This design was run with a modified .lib file in place of the original IHP SG13G2 PDK's. Gate delays, capacitances and power were changed (see the excerpt below), so these are not the results of the original IHP SG13G2. The PDK's .lef, .gds and wire RC files are unchanged.

**src/rtl/bot_update_responder.sv**
```systemverilog
// HCLK-side responder for the Rojobot update handshake: waits for the update flag,
// double-samples the asynchronous bot info bus until it is stable, commits it, then acks.
//
// state  | meaning
// IDLE   | waiting for BOT_UPDATE_SYNC
// SETTLE | letting BOT_INFO settle before sampling
// SAMPA  | capture first sample
// SAMPB  | capture second sample
// CMP    | compare samples; commit, or retry after another settle
// ACK    | INT_ACK high, waiting for flag to drop
// HOLD   | ack timed out; wait for flag low without committing again
module bot_update_responder #(
    parameter int SETTLE_CYCLES = 4,
    parameter int MAX_RETRY     = 3,
    parameter int ACK_TIMEOUT   = 64
) (
    input  logic        HCLK,
    input  logic        HRESETn,
    input  logic        BOT_UPDATE_SYNC,
    input  logic [31:0] BOT_INFO,
    input  logic        SNAP_RD,
    input  logic        ERR_CLR,
    output logic        INT_ACK,
    output logic [31:0] SNAP_INFO,
    output logic        SNAP_VALID,
    output logic [15:0] UPD_COUNT,
    output logic        OVERRUN,
    output logic        ACK_TO_ERR,
    output logic        FORCED
);

    typedef enum logic [2:0] {
        S_IDLE, S_SETTLE, S_SAMPA, S_SAMPB, S_CMP, S_ACK, S_HOLD
    } state_e;

    localparam logic [3:0] SETTLE_LOAD = 4'(SETTLE_CYCLES - 1);
    localparam logic [2:0] RETRY_MAX   = 3'(MAX_RETRY);
    localparam logic [7:0] ACK_LAST    = 8'(ACK_TIMEOUT - 1);

    state_e      state_q, state_d;
    logic [3:0]  settle_ctr_q, settle_ctr_d;
    logic [2:0]  retry_q, retry_d;
    logic [7:0]  ack_ctr_q, ack_ctr_d;
    logic [31:0] sa_q, sa_d;
    logic [31:0] sb_q, sb_d;
    logic [31:0] snap_q, snap_d;
    logic        valid_q, valid_d;
    logic [15:0] count_q, count_d;
    logic        overrun_q, overrun_d;
    logic        ack_to_q, ack_to_d;
    logic        forced_q, forced_d;
    logic        int_ack_q, int_ack_d;

    logic mismatch;
    logic retry_ok;
    logic commit;
    logic forced_now;

    assign mismatch   = (sa_q != sb_q);
    assign retry_ok   = (retry_q < RETRY_MAX);
    assign commit     = (state_q == S_CMP) && !(mismatch && retry_ok);
    assign forced_now = (state_q == S_CMP) && mismatch && !retry_ok;

    always_ff @(posedge HCLK or negedge HRESETn) begin
        if (!HRESETn) begin
            state_q <= S_IDLE;
        end else begin
            state_q <= state_d;
        end
    end

    always_comb begin
        state_d = state_q;
        case (state_q)
            S_IDLE:   if (BOT_UPDATE_SYNC) state_d = S_SETTLE;
            S_SETTLE: if (settle_ctr_q == 4'd0) state_d = S_SAMPA;
            S_SAMPA:  state_d = S_SAMPB;
            S_SAMPB:  state_d = S_CMP;
            S_CMP:    state_d = (mismatch && retry_ok) ? S_SETTLE : S_ACK;
            S_ACK: begin
                if (!BOT_UPDATE_SYNC)          state_d = S_IDLE;
                else if (ack_ctr_q == ACK_LAST) state_d = S_HOLD;
            end
            S_HOLD:   if (!BOT_UPDATE_SYNC) state_d = S_IDLE;
            default:  state_d = S_IDLE;
        endcase
    end

    always_comb begin
        settle_ctr_d = settle_ctr_q;
        retry_d      = retry_q;
        ack_ctr_d    = ack_ctr_q;
        sa_d         = sa_q;
        sb_d         = sb_q;
        snap_d       = snap_q;
        valid_d      = valid_q;
        count_d      = count_q;
        overrun_d    = overrun_q;
        ack_to_d     = ack_to_q;
        forced_d     = forced_q;
        int_ack_d    = (state_d == S_ACK);

        case (state_q)
            S_IDLE: if (BOT_UPDATE_SYNC) begin
                settle_ctr_d = SETTLE_LOAD;
                retry_d      = 3'd0;
            end
            S_SETTLE: if (settle_ctr_q != 4'd0) settle_ctr_d = settle_ctr_q - 4'd1;
            S_SAMPA:  sa_d = BOT_INFO;
            S_SAMPB:  sb_d = BOT_INFO;
            S_CMP: begin
                if (mismatch && retry_ok) begin
                    retry_d      = retry_q + 3'd1;
                    settle_ctr_d = SETTLE_LOAD;
                end else begin
                    ack_ctr_d = 8'd0;
                end
            end
            S_ACK: if (BOT_UPDATE_SYNC && ack_ctr_q != ACK_LAST) ack_ctr_d = ack_ctr_q + 8'd1;
            default: ;
        endcase

        // Clears are applied first so a same-cycle set or commit takes priority.
        if (SNAP_RD) valid_d = 1'b0;
        if (ERR_CLR) begin
            overrun_d = 1'b0;
            ack_to_d  = 1'b0;
            forced_d  = 1'b0;
        end
        if (commit) begin
            snap_d  = sb_q;
            valid_d = 1'b1;
            count_d = count_q + 16'd1;
            if (valid_q && !SNAP_RD) overrun_d = 1'b1;
        end
        if (forced_now) forced_d = 1'b1;
        if (state_q == S_ACK && state_d == S_HOLD) ack_to_d = 1'b1;
    end

    always_ff @(posedge HCLK or negedge HRESETn) begin
        if (!HRESETn) begin
            settle_ctr_q <= 4'd0;
            retry_q      <= 3'd0;
            ack_ctr_q    <= 8'd0;
            sa_q         <= 32'd0;
            sb_q         <= 32'd0;
            snap_q       <= 32'd0;
            valid_q      <= 1'b0;
            count_q      <= 16'd0;
            overrun_q    <= 1'b0;
            ack_to_q     <= 1'b0;
            forced_q     <= 1'b0;
            int_ack_q    <= 1'b0;
        end else begin
            settle_ctr_q <= settle_ctr_d;
            retry_q      <= retry_d;
            ack_ctr_q    <= ack_ctr_d;
            sa_q         <= sa_d;
            sb_q         <= sb_d;
            snap_q       <= snap_d;
            valid_q      <= valid_d;
            count_q      <= count_d;
            overrun_q    <= overrun_d;
            ack_to_q     <= ack_to_d;
            forced_q     <= forced_d;
            int_ack_q    <= int_ack_d;
        end
    end

    assign INT_ACK    = int_ack_q;
    assign SNAP_INFO  = snap_q;
    assign SNAP_VALID = valid_q;
    assign UPD_COUNT  = count_q;
    assign OVERRUN    = overrun_q;
    assign ACK_TO_ERR = ack_to_q;
    assign FORCED     = forced_q;

endmodule

```
**config.mk**
```make
export PLATFORM = ihp-sg13g2
export DESIGN_NAME = bot_update_responder
export DESIGN_NICKNAME = d
export VERILOG_FILES = /design/src/rtl/bot_update_responder.sv
export SDC_FILE = /design/constraint.sdc
export NUM_CORES = 1
export LEC_CHECK = 0
export BUFFER_PORTS_ARGS = -buffer_cell sg13g2_buf_1
export CORE_ASPECT_RATIO = 0.6
export CORE_MARGIN = 20
export CORE_UTILIZATION = 60
export CTS_BUF_LIST = sg13g2_buf_16
export DETAILED_ROUTE_END_ITERATION = 8
export GPL_TIMING_DRIVEN = 0
export LIB_FILES = /design/modified/sg13g2_stdcell_typ_1p20V_25C.lib
export PLACE_DENSITY = 0.85
export SYNTH_ARGS = -nofsm -noshare
export SYNTH_HDL_FRONTEND = slang
export SYNTH_SLANG_ARGS = --single-unit
```
**constraint.sdc**
```tcl
create_clock -name HCLK -period 3.2 [get_ports HCLK]
set_input_delay 0.16 -clock HCLK [delete_from_list [all_inputs] [get_ports HCLK]]
set_output_delay 0.16 -clock HCLK [all_outputs]
set_load 0.03 [all_outputs]
```
**ihp-sg13g2_excerpts/config.mk**
```make
# Some lines of ihp-sg13g2/config.mk
# A value set with ?= is a default, which the design's own settings replace.
export DONT_USE_CELLS += \
sg13g2_lgcp_1 \
sg13g2_sighold \
sg13g2_slgcp_1 \
sg13g2_dfrbp_2
export MIN_ROUTING_LAYER    ?= Metal2
export MAX_ROUTING_LAYER    ?= Metal5
```
**ihp-sg13g2_excerpts/tech.lef**
```lef
# Some lines of ihp-sg13g2/lef/sg13g2_tech.lef
LAYER Metal2
  TYPE ROUTING ;
  DIRECTION VERTICAL ;
  PITCH 0.48 ;
  WIDTH 0.20 ;
END Metal2
LAYER Metal3
  TYPE ROUTING ;
  DIRECTION HORIZONTAL ;
  PITCH 0.42 ;
  WIDTH 0.20 ;
END Metal3
LAYER Metal4
  TYPE ROUTING ;
  DIRECTION VERTICAL ;
  PITCH 0.48 ;
  WIDTH 0.20 ;
END Metal4
LAYER Metal5
  TYPE ROUTING ;
  DIRECTION HORIZONTAL ;
  PITCH 0.42 ;
  WIDTH 0.20 ;
END Metal5
# Some lines of ihp-sg13g2/lef/sg13g2_stdcell.lef
SITE CoreSite
  CLASS CORE ;
  SIZE 0.48 BY 3.78 ;
END CoreSite
```
**ihp-sg13g2_excerpts/setRC.tcl**
```tcl
# Some lines of ihp-sg13g2/setRC.tcl
# Resistance in kohm and capacitance in pF, per um of wire. Final timing uses extracted values instead.
set_layer_rc -layer Metal2 -resistance 2.53519E-03 -capacitance 1.69121E-04
set_layer_rc -layer Metal3 -resistance 1.54329E-03 -capacitance 1.82832E-04
set_layer_rc -layer Metal4 -resistance 6.31424E-04 -capacitance 1.66454E-04
set_layer_rc -layer Metal5 -resistance 6.84051E-04 -capacitance 8.57431E-05
set_wire_rc -signal -resistance 2.07259E-03 -capacitance 1.73072E-04
set_wire_rc -clock -resistance 2.48603E-03 -capacitance 1.44812E-04
```
**ihp-sg13g2_excerpts/modified/cells.lib**
```liberty
/* modified .lib: these are not the original PDK's values */
/* Excerpt of the modified library that the flow read. It holds, for a selection of cell families,
   the type with the most total area after synthesis (run 1). It also covers part of the worst setup
   path after synthesis (run 1). Some of that path's arcs have their delay table, with only the
   index points near the path's slews and loads. Where several tables fit an arc's edges, the
   slowest sets its delay; tables that set no delay on this path are left out. The other tables are
   samples, cut to their first index points. Everything else is left out. */
/* /design/modified/sg13g2_stdcell_typ_1p20V_25C.lib (modified) */
library (sg13g2_stdcell_typ_1p20V_25C) {
  delay_model : table_lookup;
  capacitive_load_unit (1,pf);
  leakage_power_unit : "1pW";
  time_unit : "1ns";
  voltage_unit : "1V";
  nom_voltage : 1.2;
  power_lut_template (POWER_7x7ds1) {
    variable_1 : input_transition_time;
    variable_2 : total_output_net_capacitance;
  }
  lu_table_template (TIMING_DELAY_7x7ds1) {
    variable_1 : input_net_transition;
    variable_2 : total_output_net_capacitance;
  }
  power_lut_template (passive_POWER_7x1ds1) {
    variable_1 : input_transition_time;
  }
  cell (sg13g2_a21oi_1) {
    area : 9.072;
    cell_leakage_power : 185.453;
    pin (Y) {
      direction : "output";
      function : "!((A1*A2)+B1)";
      timing () {
        related_pin : "A1";
        timing_sense : negative_unate;
        timing_type : combinational;
        cell_rise (TIMING_DELAY_7x7ds1) {
          index_1 ("0.0186, 0.0966, 0.174");
          index_2 ("0.001, 0.0234, 0.039");
          values ( \
            "0.0351826, 0.134027, 0.201552", \
            "0.0544859, 0.158371, 0.226214", \
            "0.0650524, 0.178839, 0.247545" \
          );
        }
      }
    }
    pin (A1) {
      direction : "input";
      capacitance : 0.00277281;
    }
    pin (A2) {
      direction : "input";
      capacitance : 0.00280553;
    }
    pin (B1) {
      direction : "input";
      capacitance : 0.00264803;
    }
  }
  cell (sg13g2_and2_1) {
    area : 9.072;
    pin (X) {
      direction : "output";
      function : "(A*B)";
      timing () {
        related_pin : "B";
        timing_sense : positive_unate;
        timing_type : combinational;
        cell_rise (TIMING_DELAY_7x7ds1) {
          index_1 ("0.0186, 0.0966");
          index_2 ("0.001, 0.0234");
          values ( \
            "0.061652, 0.121545", \
            "0.0885503, 0.14913" \
          );
        }
      }
    }
    pin (A) {
      direction : "input";
      capacitance : 0.00226288;
    }
    pin (B) {
      direction : "input";
      capacitance : 0.00225715;
    }
  }
  cell (sg13g2_and4_1) {
    area : 14.5152;
    cell_leakage_power : 227.863;
    pin (X) {
      direction : "output";
      function : "(A*B*C*D)";
    }
    pin (A) {
      direction : "input";
      capacitance : 0.0021091;
    }
    pin (B) {
      direction : "input";
      capacitance : 0.00222125;
    }
    pin (C) {
      direction : "input";
      capacitance : 0.00221716;
    }
    pin (D) {
      direction : "input";
      capacitance : 0.00222424;
    }
  }
  cell (sg13g2_buf_1) {
    area : 7.2576;
    pin (X) {
      direction : "output";
      function : "A";
      timing () {
        related_pin : "A";
        timing_sense : positive_unate;
        timing_type : combinational;
        cell_rise (TIMING_DELAY_7x7ds1) {
          index_1 ("0.0186, 0.0966, 0.174");
          index_2 ("0.001, 0.0234, 0.039");
          values ( \
            "0.0427428, 0.0991709, 0.136646", \
            "0.0713579, 0.128336, 0.165872", \
            "0.0892577, 0.14687, 0.184335" \
          );
        }
      }
    }
    pin (A) {
      direction : "input";
      capacitance : 0.00196915;
    }
  }
  cell (sg13g2_buf_16) {
    area : 45.36;
    cell_leakage_power : 2479.85;
    pin (X) {
      direction : "output";
      function : "A";
    }
    pin (A) {
      direction : "input";
      capacitance : 0.0148334;
    }
  }
  cell (sg13g2_dfrbpq_1) {
    area : 48.9888;
    cell_leakage_power : 929.139;
    pin (Q) {
      direction : "output";
      function : "IQ";
      timing () {
        related_pin : "CLK";
        timing_sense : non_unate;
        timing_type : rising_edge;
        cell_rise (TIMING_DELAY_7x7ds1) {
          index_1 ("0.0186, 0.0966, 0.174");
          index_2 ("0.039, 0.0648, 0.108");
          values ( \
            "0.312549, 0.397356, 0.538415", \
            "0.357698, 0.442082, 0.583235", \
            "0.387832, 0.472203, 0.613312" \
          );
        }
      }
    }
    pin (CLK) {
      direction : "input";
      capacitance : 0.00240962;
      internal_power () {
        rise_power (passive_POWER_7x1ds1) {
          index_1 ("0.0186, 0.0966, 0.174");
          values ( \
            "0.0152446, 0.0147115, 0.0147479" \
          );
        }
      }
    }
    pin (D) {
      direction : "input";
      capacitance : 0.00123507;
    }
    pin (RESET_B) {
      direction : "input";
      capacitance : 0.00442539;
    }
    ff (IQ,IQN) {
      clear : "RESET_B'";
      clocked_on : "CLK";
      next_state : "D";
    }
  }
  cell (sg13g2_inv_1) {
    area : 5.4432;
    cell_leakage_power : 56.7029;
    pin (Y) {
      direction : "output";
      function : "!(A)";
      timing () {
        related_pin : "A";
        timing_sense : negative_unate;
        timing_type : combinational;
        cell_rise (TIMING_DELAY_7x7ds1) {
          index_1 ("0.0186, 0.0966");
          index_2 ("0.001, 0.0234, 0.039");
          values ( \
            "0.0150122, 0.0619747, 0.09354", \
            "0.0290784, 0.0929867, 0.12581" \
          );
        }
      }
    }
    pin (A) {
      direction : "input";
      capacitance : 0.00278143;
    }
  }
  cell (sg13g2_mux2_1) {
    area : 18.144;
    cell_leakage_power : 238.949;
    pin (X) {
      direction : "output";
      function : "(!S*A0)+(S*A1)";
      timing () {
        related_pin : "A0";
        timing_sense : positive_unate;
        timing_type : combinational;
        cell_rise (TIMING_DELAY_7x7ds1) {
          index_1 ("0.0186, 0.0966");
          index_2 ("0.001, 0.0234");
          values ( \
            "0.0769849, 0.1458", \
            "0.111591, 0.18073" \
          );
        }
      }
      internal_power () {
        related_pin : "S";
        rise_power (POWER_7x7ds1) {
          index_1 ("0.0186, 0.0966, 0.174");
          index_2 ("0.001, 0.0234");
          values ( \
            "0.0125259, 0.0130512", \
            "0.0123999, 0.0128985", \
            "0.0123568, 0.0127577" \
          );
        }
      }
    }
    pin (A0) {
      direction : "input";
      capacitance : 0.00258591;
    }
    pin (A1) {
      direction : "input";
      capacitance : 0.00268269;
    }
    pin (S) {
      direction : "input";
      capacitance : 0.00469679;
    }
  }
  cell (sg13g2_nand2_1) {
    area : 7.2576;
    cell_leakage_power : 79.6207;
    pin (Y) {
      direction : "output";
      function : "!(A*B)";
    }
    pin (A) {
      direction : "input";
      capacitance : 0.00314566;
    }
    pin (B) {
      direction : "input";
      capacitance : 0.00324615;
    }
  }
  cell (sg13g2_nand4_1) {
    area : 10.8864;
    pin (Y) {
      direction : "output";
      function : "!(A*B*C*D)";
      timing () {
        related_pin : "D";
        timing_sense : negative_unate;
        timing_type : combinational;
        cell_fall (TIMING_DELAY_7x7ds1) {
          index_1 ("0.0186, 0.0966");
          index_2 ("0.001, 0.0234, 0.039");
          values ( \
            "0.0829563, 0.26089, 0.383439", \
            "0.108794, 0.289985, 0.412895" \
          );
        }
      }
    }
    pin (A) {
      direction : "input";
      capacitance : 0.00312942;
    }
    pin (B) {
      direction : "input";
      capacitance : 0.00328127;
    }
    pin (C) {
      direction : "input";
      capacitance : 0.00330169;
    }
    pin (D) {
      direction : "input";
      capacitance : 0.00326928;
    }
  }
  cell (sg13g2_nor2_1) {
    area : 7.2576;
    pin (Y) {
      direction : "output";
      function : "!(A+B)";
      timing () {
        related_pin : "A";
        timing_sense : negative_unate;
        timing_type : combinational;
        cell_rise (TIMING_DELAY_7x7ds1) {
          index_1 ("0.0966, 0.174");
          index_2 ("0.001, 0.0234");
          values ( \
            "0.0813571, 0.25301", \
            "0.0973003, 0.286683" \
          );
        }
      }
    }
    pin (A) {
      direction : "input";
      capacitance : 0.003588;
    }
    pin (B) {
      direction : "input";
      capacitance : 0.00344449;
    }
  }
  cell (sg13g2_nor4_1) {
    area : 10.8864;
    cell_leakage_power : 162.612;
    pin (Y) {
      direction : "output";
      function : "!(A+B+C+D)";
    }
    pin (A) {
      direction : "input";
      capacitance : 0.00352436;
    }
    pin (B) {
      direction : "input";
      capacitance : 0.00354354;
    }
    pin (C) {
      direction : "input";
      capacitance : 0.00350735;
    }
    pin (D) {
      direction : "input";
      capacitance : 0.00334246;
    }
  }
  cell (sg13g2_o21ai_1) {
    area : 9.072;
    cell_leakage_power : 215.288;
    pin (Y) {
      direction : "output";
      function : "!((A1+A2)*B1)";
      timing () {
        related_pin : "A1";
        timing_sense : negative_unate;
        timing_type : combinational;
        cell_rise (TIMING_DELAY_7x7ds1) {
          index_1 ("0.0186, 0.0966, 0.174");
          index_2 ("0.001, 0.0234");
          values ( \
            "0.0507995, 0.169957", \
            "0.0724647, 0.194584", \
            "0.0865518, 0.215661" \
          );
        }
      }
    }
    pin (A1) {
      direction : "input";
      capacitance : 0.00273096;
    }
    pin (A2) {
      direction : "input";
      capacitance : 0.00270589;
    }
    pin (B1) {
      direction : "input";
      capacitance : 0.0025998;
    }
  }
  cell (sg13g2_or2_1) {
    area : 9.072;
    cell_leakage_power : 120.64;
    pin (X) {
      direction : "output";
      function : "(A+B)";
      timing () {
        related_pin : "A";
        timing_sense : positive_unate;
        timing_type : combinational;
        cell_rise (TIMING_DELAY_7x7ds1) {
          index_1 ("0.0186, 0.0966");
          index_2 ("0.001, 0.0234, 0.039");
          values ( \
            "0.0586214, 0.127235, 0.172405", \
            "0.0972716, 0.166429, 0.211655" \
          );
        }
      }
    }
    pin (A) {
      direction : "input";
      capacitance : 0.00207375;
    }
    pin (B) {
      direction : "input";
      capacitance : 0.00192958;
    }
  }
  cell (sg13g2_xnor2_1) {
    area : 14.5152;
    pin (Y) {
      direction : "output";
      function : "!(A^B)";
      timing () {
        related_pin : "B";
        timing_sense : positive_unate;
        timing_type : combinational;
        when : "A";
        cell_fall (TIMING_DELAY_7x7ds1) {
          index_1 ("0.0966, 0.174");
          index_2 ("0.001, 0.0234");
          values ( \
            "0.0997997, 0.189716", \
            "0.119758, 0.210785" \
          );
        }
      }
    }
    pin (A) {
      direction : "input";
      capacitance : 0.00668993;
    }
    pin (B) {
      direction : "input";
      capacitance : 0.00605509;
    }
  }
  cell (sg13g2_xor2_1) {
    area : 14.5152;
    cell_leakage_power : 192.21;
    pin (X) {
      direction : "output";
      function : "(A^B)";
      internal_power () {
        related_pin : "B";
        rise_power (POWER_7x7ds1) {
          index_1 ("0.0186, 0.0966");
          index_2 ("0.001, 0.0234, 0.039");
          values ( \
            "0.00964801, 0.00907952, 0.00878562", \
            "0.00870185, 0.00862647, 0.00843658" \
          );
        }
      }
    }
    pin (A) {
      direction : "input";
      capacitance : 0.00683687;
    }
    pin (B) {
      direction : "input";
      capacitance : 0.00611138;
    }
  }
}
```
Results with the modified .lib:
**Word-level counts from Yosys, hierarchy flattened**

Index checks and enable logic that the tools add are counted.

- Flip-flop bits (word level): 135
- Input bits: 37
- Output and inout port bits: 53
- Logic and storage cells: 81

- Add/sub/neg operators: 4
- Order comparisons: 1
- Eq/ne operators: 16
- Multiplexer cells: 25
- Reductions and logical operators: 22

Operator list:

| kind | number |
|---|---|
| $ne A32 B32 Y1 | 1 |
| $mux W3 | 8 |
| $pmux W3 S7 | 1 |
| $add A16 B1 Y16 const B | 1 |
| $mux W8 | 2 |
| $pmux W8 S2 | 1 |
| $eq A3 B3 Y1 const B | 5 |
| $mux W4 | 3 |
| $pmux W4 S3 | 1 |
| $reduce_bool A2 Y1 | 5 |
| $add A8 B1 Y8 const B | 1 |
| $eq A8 B6 Y1 const B | 1 |
| $mux W1 | 8 |
| $ne A2 B2 Y1 const B | 4 |
| $ne A8 B6 Y1 const B | 1 |
| $logic_and A1 B1 Y1 | 7 |
| $eq A3 B2 Y1 const B | 2 |
| $pmux W3 S2 | 1 |
| $reduce_and A3 Y1 | 2 |
| $logic_not A4 Y1 | 1 |
| $reduce_and A4 Y1 | 1 |
| $reduce_bool A4 Y1 | 1 |
| $sub A4 B1 Y4 const B | 1 |
| $add A3 B1 Y3 const B | 1 |
| 6 further kinds | 8 |

**Logic depth before layout (Yosys ltp)**

Gate-level depths: netlist (run 1).

- Depth in word-level cells: 7
- Gate-level depth with buffers: 9
- Mapped depth without buffers: 6

**Least setup slack after synthesis (run 1)**

Ideal clock, no wire load.

- Path type: reg-to-reg
- From: register count_q[2] (netlist: UPD_COUNT[2])
- To: register count_q[11] (netlist: UPD_COUNT[11])
- Setup time: 149 ps
- Arrival: 1201 ps
- Data required time: 3051 ps
- Slack: 1850 ps
- Cell stages (with the launch flop): 8
- Path buffers: 1
- Period minus slack after synthesis: 1350 ps
- Cells stage by stage: dfrbpq_1 -> and4_1 -> nand4_1 -> nor2_1 -> and2_1 -> buf_1 -> nand4_1 -> xnor2_1

- Cells in the longest elaborated chain, start to end: 1

RTL lines:

| item | RTL line | text |
|---|---|---|
| start: declaration | 48 | `logic [15:0] count_q, count_d;` |
| start signal: assignment | 162 | `count_q <= count_d;` |
| $add A16 B1 Y16 | 133 | `count_d = count_q + 16'd1;` |

No other way between the ends.
A chain may end at the register's enable or synchronous reset.

**Worst setup path after layout (run 1)**

- From: register sa_q[30]
- To: register snap_q[5] (netlist: SNAP_INFO[5])

- Cells in the longest elaborated chain, start to end: 4

RTL lines:

| item | RTL line | text |
|---|---|---|
| start: declaration | 44 | `logic [31:0] sa_q, sa_d;` |
| start signal: assignment | 145 | `sa_q <= 32'd0;` |
| start signal: assignment | 158 | `sa_q <= sa_d;` |
| $ne A32 B32 Y1 | 59 | `assign mismatch = (sa_q != sb_q);` |
| $logic_and A1 B1 Y1 | 61 | `assign commit = (state_q == S_CMP) && !(mismatch && retry_ok);` |
| $logic_not A1 Y1 | 61 |  |
| $logic_and A1 B1 Y1 | 61 |  |
| end signal: assignment | 160 | `snap_q <= snap_d;` |
| end: declaration | 46 | `logic [31:0] snap_q, snap_d;` |

No other way between the ends.

**Use of the excerpt's cells after synthesis (run 1)**

Instances and area:

| cell | number | area (sq um) |
|---|---|---|
| dfrbpq_1 | 135 | 6613.5 |
| mux2_1 | 97 | 1760.0 |
| xor2_1 | 34 | 493.5 |
| xnor2_1 | 16 | 232.2 |
| o21ai_1 | 24 | 217.7 |
| buf_16 | 4 | 181.4 |
| nand2_1 | 19 | 137.9 |
| nand4_1 | 10 | 108.9 |
| nor4_1 | 9 | 98.0 |
| nor2_1 | 11 | 79.8 |
| buf_1 | 10 | 72.6 |
| and4_1 | 4 | 58.1 |
| and2_1 | 6 | 54.4 |
| or2_1 | 6 | 54.4 |
| inv_1 | 9 | 49.0 |
| a21oi_1 | 5 | 45.4 |
| types not in the excerpt (13) | 52 | 544.3 |
| all cells | 451 | 10801.1 |

**Slew, load and delay along the worst setup path after synthesis (run 1)**

Ideal clock, no wire load.

- Path type: reg-to-reg
- Launch clock arrival: 0.0000 ns

Arc by arc:

| cell | timing arc | edge in and out | input transition (ns) | load (pF) | arc delay (ns) | output arrival (ns) |
|---|---|---|---|---|---|---|
| dfrbpq_1 | CLK to Q | rise to rise | 0.0000 | 0.0444 | 0.3195 | 0.3195 |
| and4_1 | B to X | rise to rise | 0.2209 | 0.0091 | 0.1937 | 0.5132 |
| nand4_1 | D to Y | rise to fall | 0.0570 | 0.0060 | 0.1359 | 0.6491 |
| nor2_1 | A to Y | fall to rise | 0.1304 | 0.0057 | 0.1260 | 0.7750 |
| and2_1 | B to X | rise to rise | 0.0950 | 0.0020 | 0.0907 | 0.8657 |
| buf_1 | A to X | rise to rise | 0.0266 | 0.0170 | 0.0859 | 0.9517 |
| nand4_1 | D to Y | rise to fall | 0.0673 | 0.0060 | 0.1395 | 1.0912 |
| xnor2_1 | B to Y | fall to fall | 0.1305 | 0.0012 | 0.1095 | 1.2007 |

- Arrival: 1.2007 ns
- Data required time: 3.0506 ns
- Slack: 1.8499 ns

Results with the modified .lib:
==> results of run 1 <==
==> kinds of logic (layout without fill, tap and decap cells) <==
family | after synthesis | count (layout)
xor gates and xnor gates | 50 | 50
DFF | 135 | 135
and+or+nand+nor | 102 | 102
buffers and inverters | 36 | 221
muxes | 97 | 97
AOI/OAI and AO/OA | 31 | 31
==> metrics by stage <==
| stage | power [uW] | utilization [%] | worst slack [ns] | cell area, um2 | instances |
|---|---|---|---|---|---|
| CTS | 9870 | 82.4 | 0.520 | 14000 | 636 |
| floorplan | 5330 | - | 1.85 | 10800 | 451 |
| global placement | 5600 | 67.4 | 0.292 | 11400 | 539 |
| detailed placement | 5670 | 69.1 | 0.633 | 11700 | 580 |
| global route | 10100 | 82.4 | 0.346 | 14000 | 636 |
| finish | 9870 | 82.4 | 0.597 | 14000 | 636 |
==> power breakdown <==
group / switching, uW / internal, uW
combinational: 500 / 753
sequential: 291 / 4170
clock: 686 / 3470
total: 1480 / 8390
==> flip-flops by register name (all words and copies together), names as in the netlist <==
name and flops:
retry_q 3, SNAP_VALID 1, sb_q 32, OVERRUN 1, ack_ctr_q 8, settle_ctr_q 4
ACK_TO_ERR 1, FORCED 1, state_q 3, SNAP_INFO 32, sa_q 32, UPD_COUNT 16
INT_ACK 1
==> final timing paths <==
kind	start	endpoint	cells past startpoint	slack [ns]
max	sa_q[30]	SNAP_INFO[5]	11	0.60
min	ERR_CLR	FORCED	2	0.08
max reg2reg	sa_q[30]	SNAP_INFO[5]	11	0.60
min reg2reg	FORCED	FORCED	2	0.29
max in group asynchronous	HRESETn	sb_q[27]	6	2.21
min in group asynchronous	HRESETn	ack_ctr_q[2]	3	0.38
==> per-layer routing <==
metal | vias up | part of all wire [%] | track usage [%]
Metal4 | 0 | 3.5 | 0.318
Metal2 | 2028 | 53 | 25.8
Metal3 | 124 | 44 | 15.6
Metal1 | 2048 | - | -
Metal5 | - | 0 | 0
==> layout by cell type, fill, tap and decap left out, drive strengths merged, types with 10 or more instances in the layout <==
cell type,instances
nand2,19
dfrbpq,135
nand4,10
nand3,14
xor2,34
buf,205
mux2,97
nor2,11
inv,16
o21ai,24
xnor2,16
==> synth_stat cells, types with 9 or more instances <==
| master | count | area share (%) |
|---|---|---|
| inv_1 | 9 | 0.45 |
| xor2_1 | 34 | 4.6 |
| dfrbpq_1 | 135 | 61 |
| nand2b_1 | 9 | 0.76 |
| buf_2 | 9 | 0.76 |
| o21ai_1 | 24 | 2.0 |
| mux2_1 | 97 | 16 |
| nand2_1 | 19 | 1.3 |
| buf_1 | 10 | 0.67 |
| nand3_1 | 14 | 1.2 |
| xnor2_1 | 16 | 2.2 |
| nor4_1 | 9 | 0.91 |
| nand4_1 | 10 | 1.0 |
| nor2_1 | 11 | 0.74 |
==> critical path, stage by stage, from the launching register on <==
cell	delay, ns
dfrbpq_1	0.23
xor2_1	0.11
nor4_1	0.45
nand4_1	0.40
o21ai_1	0.13
buf_2	0.10
and2_2	0.11
buf_16	0.07
buf_1	0.27
buf_16	0.14
buf_1	0.22
mux2_1	0.22
==> area by class of cell <==
class / count / area [um2] / share of cell area, %
buffer: 27 / 412 / 2.94
timing repair buffer: 129 / 936 / 6.69
inverter: 9 / 49.0 / 0.350
clock inverter: 7 / 38.1 / 0.272
clock buffer: 49 / 2220 / 15.9
multi-input combinational: 280 / 3730 / 26.6
sequential: 135 / 6610 / 47.2
==> flow_summary.ini, run 1 <==
[power_and_ir_drop]
p_leak_uw = 0.463
power.density_nw_per_um2 = 705
vdd_drop_max_v = 0.00735

[logic_synthesis]
ys_ff_latch = 135
yosys_most_used_dff = dfrbpq_1
synth_nets = 488
synthSimpleGateAreaFrac_pct = 8.84
yosys_warnings = 1
synth_compound_area_share_pct = 2.65
synth.distinct_cells = 29
muxShareOfSynthArea_pct = 16.3
synth_comb_area_leader = multiplexers
syn_area_per_cell_um2 = 23.9
synthCells = 451
synth_xor_area_share_pct = 6.72
synth_area_um2 = 10800
synth-seq-area-share_pct = 61.2

[floorplan]
io_pins = 90
rows = 26
tap_cells = 0
die_y_um = 144
core_um2 = 17000
dieArea_um2 = 30700
die_w_um = 213
initial_core_util_pct = 63.6

[clock_network]
post_cts_resized = 0
clock-root-buffer = buf_16
cts_made_buffers = 49
cts_tree = done
clkTransAtPathRegs_ns = 0.02
cts_setup_buffers = 0
clock_path_buffers = 3
htreeDepth = 5
clock-sinks = 135
insertion_delay_ns = 0.23
ctsHoldBuffers = 0

[setup_path]
worstSetupStartpointType = flop
cp-end-kind = flop
critPathMaxFanout = 8
cp.arrival_ns = 2.69
path_class = reg -> reg
worst_ep_required_time_ns = 3.28

[sta]
grt_setup_unrepaired = no
hold_ws_ns = 0.0850
fin_skew_ns = 0.00520
drv_fanout = 1
fmax_ghz = 0.384
setup-tns-final_ns = 0
setup_viol = 0
hold_violations = 0
finalCritPeriodShare_pct = 81.3
worstMarginPinSlew_ns = 0.489
max_slew_margin_pct = 80.5
maxSlewViolCount = 0
timing.final.crit_period_ns = 2.60

[final_layout]
diodes = 0
area_growth_pct = 29.6
drive_gt1_share_pct = 10.5
fin_nets = 668
filler_cell_count = 515

[detailed_routing]
route.metal4.wl_um = 790
drc = 0
ant_nets = 0
metal2_length_mm = 12.0
post_drt_wl_per_cell_um = 35.8
via_per_inst = 6.60
vias = 4200
drt-pass1-iter-count = 4
wl_metal3_mm = 9.98
wl_mm = 22.8
drt-initial-drc-count = 237

[placement]
port_buffers = 88
hpwl_mm = 15.0
gp_congestion = 0.507

[grt]
grt_pass1_vias = 4426
grt_pass1_wl_mm = 34.1
grt_max_degree = 17
grt_usage_pct = 10.1
grt_overflow_total = 0
antenna_found_initial = 0

[run_status]
violations = fanout limit
status = finished, violations left

[hold_path]
min_path_type = in -> reg

[flow_run]
drv_cap = 0
Note: power is estimated with default switching activity, not from simulation.
==> inputs of run 2 (changes only) <==
--- a/config.mk
+++ b/config.mk
@@ -5,15 +5,16 @@
 export SDC_FILE = /design/constraint.sdc
 export NUM_CORES = 1
 export LEC_CHECK = 0
+export ABC_AREA = 1
 export BUFFER_PORTS_ARGS = -buffer_cell sg13g2_buf_1
 export CORE_ASPECT_RATIO = 0.6
 export CORE_MARGIN = 20
-export CORE_UTILIZATION = 60
+export CORE_UTILIZATION = 57
 export CTS_BUF_LIST = sg13g2_buf_16
 export DETAILED_ROUTE_END_ITERATION = 8
 export GPL_TIMING_DRIVEN = 0
 export LIB_FILES = /design/modified/sg13g2_stdcell_typ_1p20V_25C.lib
-export PLACE_DENSITY = 0.85
+export PLACE_DENSITY = 0.81
 export SYNTH_ARGS = -nofsm -noshare
 export SYNTH_HDL_FRONTEND = slang
 export SYNTH_SLANG_ARGS = --single-unit
==> constraint.sdc (replaced) <==
create_clock -name HCLK -period 2.7 [get_ports HCLK]
set_input_delay 0.135 -clock HCLK [delete_from_list [all_inputs] [get_ports HCLK]]
set_output_delay 0.135 -clock HCLK [all_outputs]
set_load 0.03 [all_outputs]
Results with the modified .lib:
==> run 2 against run 1 <==
The run still ends with fanout limit unresolved; setup slack improved by 0.12 ns; clock skew rose by 0.0049 ns; clock power rose by 18%; highest routed layer is now Metal5; core utilization fell by 6.6 points; sequential share of layout area fell by 1.6 points; critical path depth rose by 3; non-clock buffer count rose by 15; die area rose by 7.0%; first-iteration DRC count rose by 21%; largest cell class unchanged; sequential power rose by 16%.
==> flow_summary.ini, run 2 <==
[run_status]
status = finished, violations left
violations = fanout limit

[hold_path]
whs_endpoint = ACK_TO_ERR
min_path_type = in -> reg
worstHoldStart = ERR_CLR
hold_path_depth = 2

[final_layout]
seq_area_um2 = 6610
area_growth_pct = 29.2
final_cells = 879
diodes = 0
finish.utilization_pct = 75.8
design_area_um2 = 14500
layout_common_cells = 161 x buf_1, 153 x nand2_1, 135 x dfrbpq_1
drive_gt1_share_pct = 8.19
filler_cell_count = 745
multi_input_comb_area_um2 = 3740
final_common_cell = buf_1
fin_nets = 911

[grt]
use_metal2_pct = 25.1
grt_pass1_wl_mm = 37.9
gr-usage-metal4_pct = 0.289
grt_pass1_vias = 5410
busiest_layer = Metal2
grt_overflow_total = 0
grt_usage_pct = 10.1
grtUsagemetal3_pct = 16.2
antenna_found_initial = 0
grt_max_degree = 17

[floorplan]
core_um2 = 19100
dieArea_um2 = 32800
io_pins = 90
rows = 28
tap_cells = 0
die_y_um = 149
die_w_um = 221
initial_core_util_pct = 58.7

[detailed_routing]
vias = 5280
drt-pass1-iter-count = 5
ant_nets = 0
drt-initial-drc-count = 287
drc = 0
wl_mm = 24.6
post_drt_wl_per_cell_um = 28.0
via_per_inst = 6.01

[clock_network]
cts_setup_buffers = 0
htreeDepth = 5
clock_path_buffers = 3
insertion_delay_ns = 0.23
cts_tree = done
clock-sinks = 135
ctsHoldBuffers = 0
clkTransAtPathRegs_ns = 0.02
clock-root-buffer = buf_16
cts_made_buffers = 49
post_cts_resized = 0

[logic_synthesis]
synth.distinct_cells = 27
yosys-top-cells-count = 153 x nand2_1, 135 x dfrbpq_1, 132 x o21ai_1, 101 x inv_1, 32 x xor2_1
synth_most_common_cell = nand2_1
yosys_warnings = 1
synth_area_leader_cell = dfrbpq_1
yosys_most_used_dff = dfrbpq_1
syn_area_per_cell_um2 = 16.4
synth_area_um2 = 11200
synth_nets = 721
synth_top_area_share_pct = 59.0
synth_area_leaders = dfrbpq_1 59%, o21ai_1 11%, nand2_1 9.9%
ys_ff_latch = 135
synthCells = 684
synth-seq-area-share_pct = 59.0

[setup_path]
path_class = reg -> reg
rr_endpoint = SNAP_INFO[12]
reg2regPathDepth = 14
worst_ep_required_time_ns = 2.77
r2r-start = sb_q[15]
cp.arrival_ns = 2.05
cp-end-kind = flop
worstSetupStartpointType = flop
critPathMaxFanout = 8
reg2reg_slack_ns = 0.72

[sta]
timing.final.crit_period_ns = 1.98
worstMarginPinSlew_ns = 0.298
setup_viol = 0
fin_skew_ns = 0.0101
maxSlewViolCount = 0
fmax_ghz = 0.505
hold_violations = 0
max_slew_margin_pct = 88.1
drv_fanout = 1
finalCritPeriodShare_pct = 73.3
grt_setup_unrepaired = no

[placement]
dp_cells = 823
gp_congestion = 0.517
hpwl_mm = 17.7
port_buffers = 89
placed_cell_area_um2 = 12200

[power_and_ir_drop]
vdd_drop_max_v = 0.0114
p_leak_uw = 0.541
power.density_nw_per_um2 = 794

[flow_run]
drv_cap = 0
[run 2: cell count changes in the layout (fill, tap and decap cells not counted), sizes merged, moves of 3 or more]
cell   before  now
nand2      19  157
inv        16  110
nor4        9    1
o21ai      24  132
mux2       97    0
a21oi       5   17
nand4      10    4
nor2       11   25
and2        7    3
buf       205  220
or3         3    0
and4        4    0
or2         6    0
[run 2: kinds of logic (layout without fill, tap and decap cells)]
kind of cell              Yosys count  after routing  synth area share (%)
AOI/OAI and AO/OA                 151            151                  12.3
xor gates and xnor gates           46             46                  5.96
buffers and inverters             135            330                  7.63
and+or+nand+nor                   217            217                  15.1
DFF                               135            135                  59.0
[run 2: how the worst max path moves through the flow]
| stage | startpoint | endpoint | slack, ns | cells past startpoint |
|---|---|---|---|---|
| final | sb_q[15] | SNAP_INFO[12] | 0.72 | 14 |
| after CTS | sb_q[15] | SNAP_INFO[5] | 0.72 | 14 |
| after floorplan | UPD_COUNT[0] | UPD_COUNT[9] | 1.30 | 8 |
| after detailed placement | sb_q[15] | SNAP_INFO[12] | 0.75 | 14 |
| after global routing | sb_q[15] | SNAP_INFO[5] | 0.56 | 14 |
| after global placement | HRESETn | sa_q[5] | -0.18 | 1 |
[run 2: worst max-delay path, cell delays in order (launching register included)]
cell	delay (ns)
dfrbpq_1	0.25
xor2_1	0.15
nor2_1	0.15
nand2_1	0.08
nor2_1	0.12
nand2_1	0.12
o21ai_1	0.09
buf_4	0.10
nand2_1	0.05
buf_2	0.11
buf_4	0.08
buf_1	0.16
buf_2	0.12
buf_1	0.13
o21ai_1	0.10
[run 2: report_power, final]
group          total (uW)  internal [uW]  switching (uW)
clock network        4900           4110             792
registers            5190           4860             321
logic                1400            698             705
[run 2: per-stage QoR]
stage	total power (uW)	worst slack [ns]	TNS (ns)	hold WS, ns
2_1_floorplan	6110	1.30	0	0.210
3_3_place_gp	6410	-0.175	-19.11	0.281
3_5_place_dp	6530	0.753	0	0.286
4_1_cts	11500	0.719	0	0.0436
5_1_grt	11800	0.561	0	0.0537
6_report	11500	0.721	0	0.0613
[run 2: area by class of cell]
type                    count  area share [%]
plain buffers              32            2.01
clock buffers              49            15.4
clock inverters             7           0.263
inverters                 103            3.90
multi-input cells         414            25.8
flip-flops and latches    135            45.7
repair buffers            139            6.97
[run 2: layer usage]
| layer | share of wire [%] | routed length (um) |
|---|---|---|
| Metal2 | 51 | 12600 |
| Metal3 | 45 | 11000 |
| Metal4 | 4.1 | 1010 |
| Metal5 | 0.18 | 44 |
==> inputs of run 3 (changes only) <==
--- a/config.mk
+++ b/config.mk
@@ -5,16 +5,16 @@
 export SDC_FILE = /design/constraint.sdc
 export NUM_CORES = 1
 export LEC_CHECK = 0
-export ABC_AREA = 1
+export ABC_AREA = 0
 export BUFFER_PORTS_ARGS = -buffer_cell sg13g2_buf_1
 export CORE_ASPECT_RATIO = 0.6
 export CORE_MARGIN = 20
-export CORE_UTILIZATION = 57
+export CORE_UTILIZATION = 51
 export CTS_BUF_LIST = sg13g2_buf_16
 export DETAILED_ROUTE_END_ITERATION = 8
 export GPL_TIMING_DRIVEN = 0
 export LIB_FILES = /design/modified/sg13g2_stdcell_typ_1p20V_25C.lib
-export PLACE_DENSITY = 0.81
+export PLACE_DENSITY = 0.77
 export SYNTH_ARGS = -nofsm -noshare
 export SYNTH_HDL_FRONTEND = slang
 export SYNTH_SLANG_ARGS = --single-unit
==> constraint.sdc (replaced) <==
create_clock -name HCLK -period 1.6 [get_ports HCLK]
set_input_delay 0.08 -clock HCLK [delete_from_list [all_inputs] [get_ports HCLK]]
set_output_delay 0.08 -clock HCLK [all_outputs]
set_load 0.03 [all_outputs]
Results with the modified .lib:
==> run 3 against run 2 <==
The run ends with fanout limit, setup timing unresolved; final cell count fell by 26%; combinational power up 84%; clock skew down 0.0045 ns; clock power is 69% higher; design area fell by 0.29%; maximum frequency is 21% higher; non-clock buffer count shrank 2; total power up 72%; worst hold slack got worse by 0.0098 ns; core utilization fell by 5.6 points; critical path type unchanged.
==> flow_summary.ini, run 3 (same netlist as run 1, synthesis figures left out) <==
[placement]
gp_congestion = 0.502
dp_cells = 579
hpwl_mm = 15.1
port_buffers = 88
preCtsSetupSlack_ns = -0.924

[power_and_ir_drop]
combPwrFrac_pct = 13.0
p_leak_uw = 0.656
power.density_nw_per_um2 = 1370
p_sw_uw = 2920
swShare_pct = 14.8
clkPwrFrac_pct = 41.9
vdd_drop_max_v = 0.0131
p_int_uw = 16900
pwr-share-seq_pct = 45.0

[detailed_routing]
drc = 0
wl_mm = 20.9
drt-initial-drc-count = 166
post_drt_wl_per_cell_um = 32.2
ant_nets = 0
vias = 4012
drt-pass1-iter-count = 4
via_per_inst = 6.18

[setup_path]
cp.arrival_ns = 1.71
worst_ep_required_time_ns = 1.68
cp-end-kind = flop
critPathMaxFanout = 8
path_class = reg -> reg
r2r-start = sb_q[22]
startpoint = sb_q[22]
worstSetupStartpointType = flop

[run_status]
violations = fanout limit, setup timing
status = finished, violations left

[clock_network]
cts_made_buffers = 49
clock_path_buffers = 3
htreeDepth = 5
cts_tree = done
clock-root-buffer = buf_16
clkTransAtPathRegs_ns = 0.02
clock-sinks = 135
insertion_delay_ns = 0.23

[grt]
gr-usage-metal4_pct = 0.101
grt_overflow_total = 0
grt_usage_pct = 8.15
grtUsagemetal3_pct = 13.4
antenna_found_initial = 0
busiest_layer = Metal2
grt_pass1_vias = 4365
grt_pass1_wl_mm = 32.1
grt_max_degree = 17
use_metal2_pct = 19.7

[floorplan]
rows = 29
die_y_um = 153
core_um2 = 20600
io_pins = 90
dieArea_um2 = 34800
initial_core_util_pct = 52.5
tap_cells = 0
die_w_um = 228

[sta]
setup-tns-final_ns = -0.611
finalCritPeriodShare_pct = 102
timing.final.crit_period_ns = 1.63
grt_setup_unrepaired = yes
hold_violations = 0
hold_ws_ns = 0.0515
worstMarginPinSlew_ns = 0.298
layout_setup_ws_ns = -0.0342
fin_skew_ns = 0.00561
setup_viol = 36
max_slew_margin_pct = 88.1
fmax_ghz = 0.612
drv_fanout = 1
maxSlewViolCount = 0

[final_layout]
drive_gt1_share_pct = 14.6
diodes = 0
final_common_cell = buf_1
multi_input_comb_area_um2 = 3780
finish.utilization_pct = 70.2
seq_area_um2 = 6620
layout_common_cells = 135 x buf_1, 130 x dfrbpq_1, 97 x mux2_1
fin_nets = 681
area_growth_pct = 33.6
filler_cell_count = 815
final_cells = 649

[hold_path]
min_path_type = in -> reg
worstHoldStart = BOT_INFO[19]

[flow_run]
drv_cap = 0
[run 3: cell count changes in the layout (fill, tap and decap cells not counted), moves of 9 or more]
cell / previous run / this run
a21oi_1: 16 / 5
buf_1: 161 / 135
buf_16: 49 / 58
buf_2: 6 / 16
inv_1: 108 / 16
mux2_1: 0 / 97
nand2_1: 153 / 18
nor2_1: 21 / 10
o21ai_1: 132 / 24
[run 3: final timing paths]
kind / to / slack, ns / cells past startpoint
max in group asynchronous: SNAP_INFO[28] / 0.88 / 4
max reg2reg: SNAP_INFO[11] / -0.03 / 10
min reg2reg: retry_q[2] / 0.28 / 2
min: sa_q[19] / 0.05 / 2
max: SNAP_INFO[11] / -0.03 / 10
min in group asynchronous: UPD_COUNT[9] / 0.25 / 2
[run 3: layer usage]
metal	part of all wire, %	wire [um]
Metal2	52	11000
Metal3	46	9620
Metal4	1.4	302
Metal5	0	0
[run 3: area by class of cell]
class	instances	area share, %
plain buffers	24	2.28
repair buffers	145	9.64
multi-input cells	280	26.2
clock buffers	49	15.4
inverters	9	0.339
clock inverters	7	0.264
flip-flops and latches	135	45.9
[run 3: timing repair]
item | CTS | global route
resized for setup | 35 | 20
setup endpoints to repair | 66 | 87
endpoints found under the hold margin | 1 | 0
setup buffers | 12 | 4
hold buffers | 1 | 0
pin swaps | 8 | 6
[run 3: per-stage QoR]
| step | cell area [um2] | power (uW) |
|---|---|---|
| detailed placement | 11700 | 11300 |
| global placement | 11400 | 11200 |
| global route | 14400 | 20200 |
| floorplan | 10800 | 10700 |
| finish | 14400 | 19800 |
| CTS | 14300 | 19700 |
[run 3: worst max-delay path, cell delays in order, from the launching register on]
cell	delay, ns
dfrbpq_1	0.23
xor2_1	0.12
nor4_1	0.31
nand4_1	0.19
o21ai_1	0.10
buf_2	0.08
and2_2	0.11
buf_16	0.07
buf_16	0.06
buf_16	0.06
mux2_1	0.16
[run 3: power groups by stage]
stage	Sequential (uW)	Clock (uW)	Combinational, uW
6_report	8910	8290	2580
5_1_grt	8990	8480	2740
4_1_cts	8900	8300	2510
3_5_place_dp	8910	0	2430
3_3_place_gp	8910	0	2310
2_1_floorplan	8940	0	1720
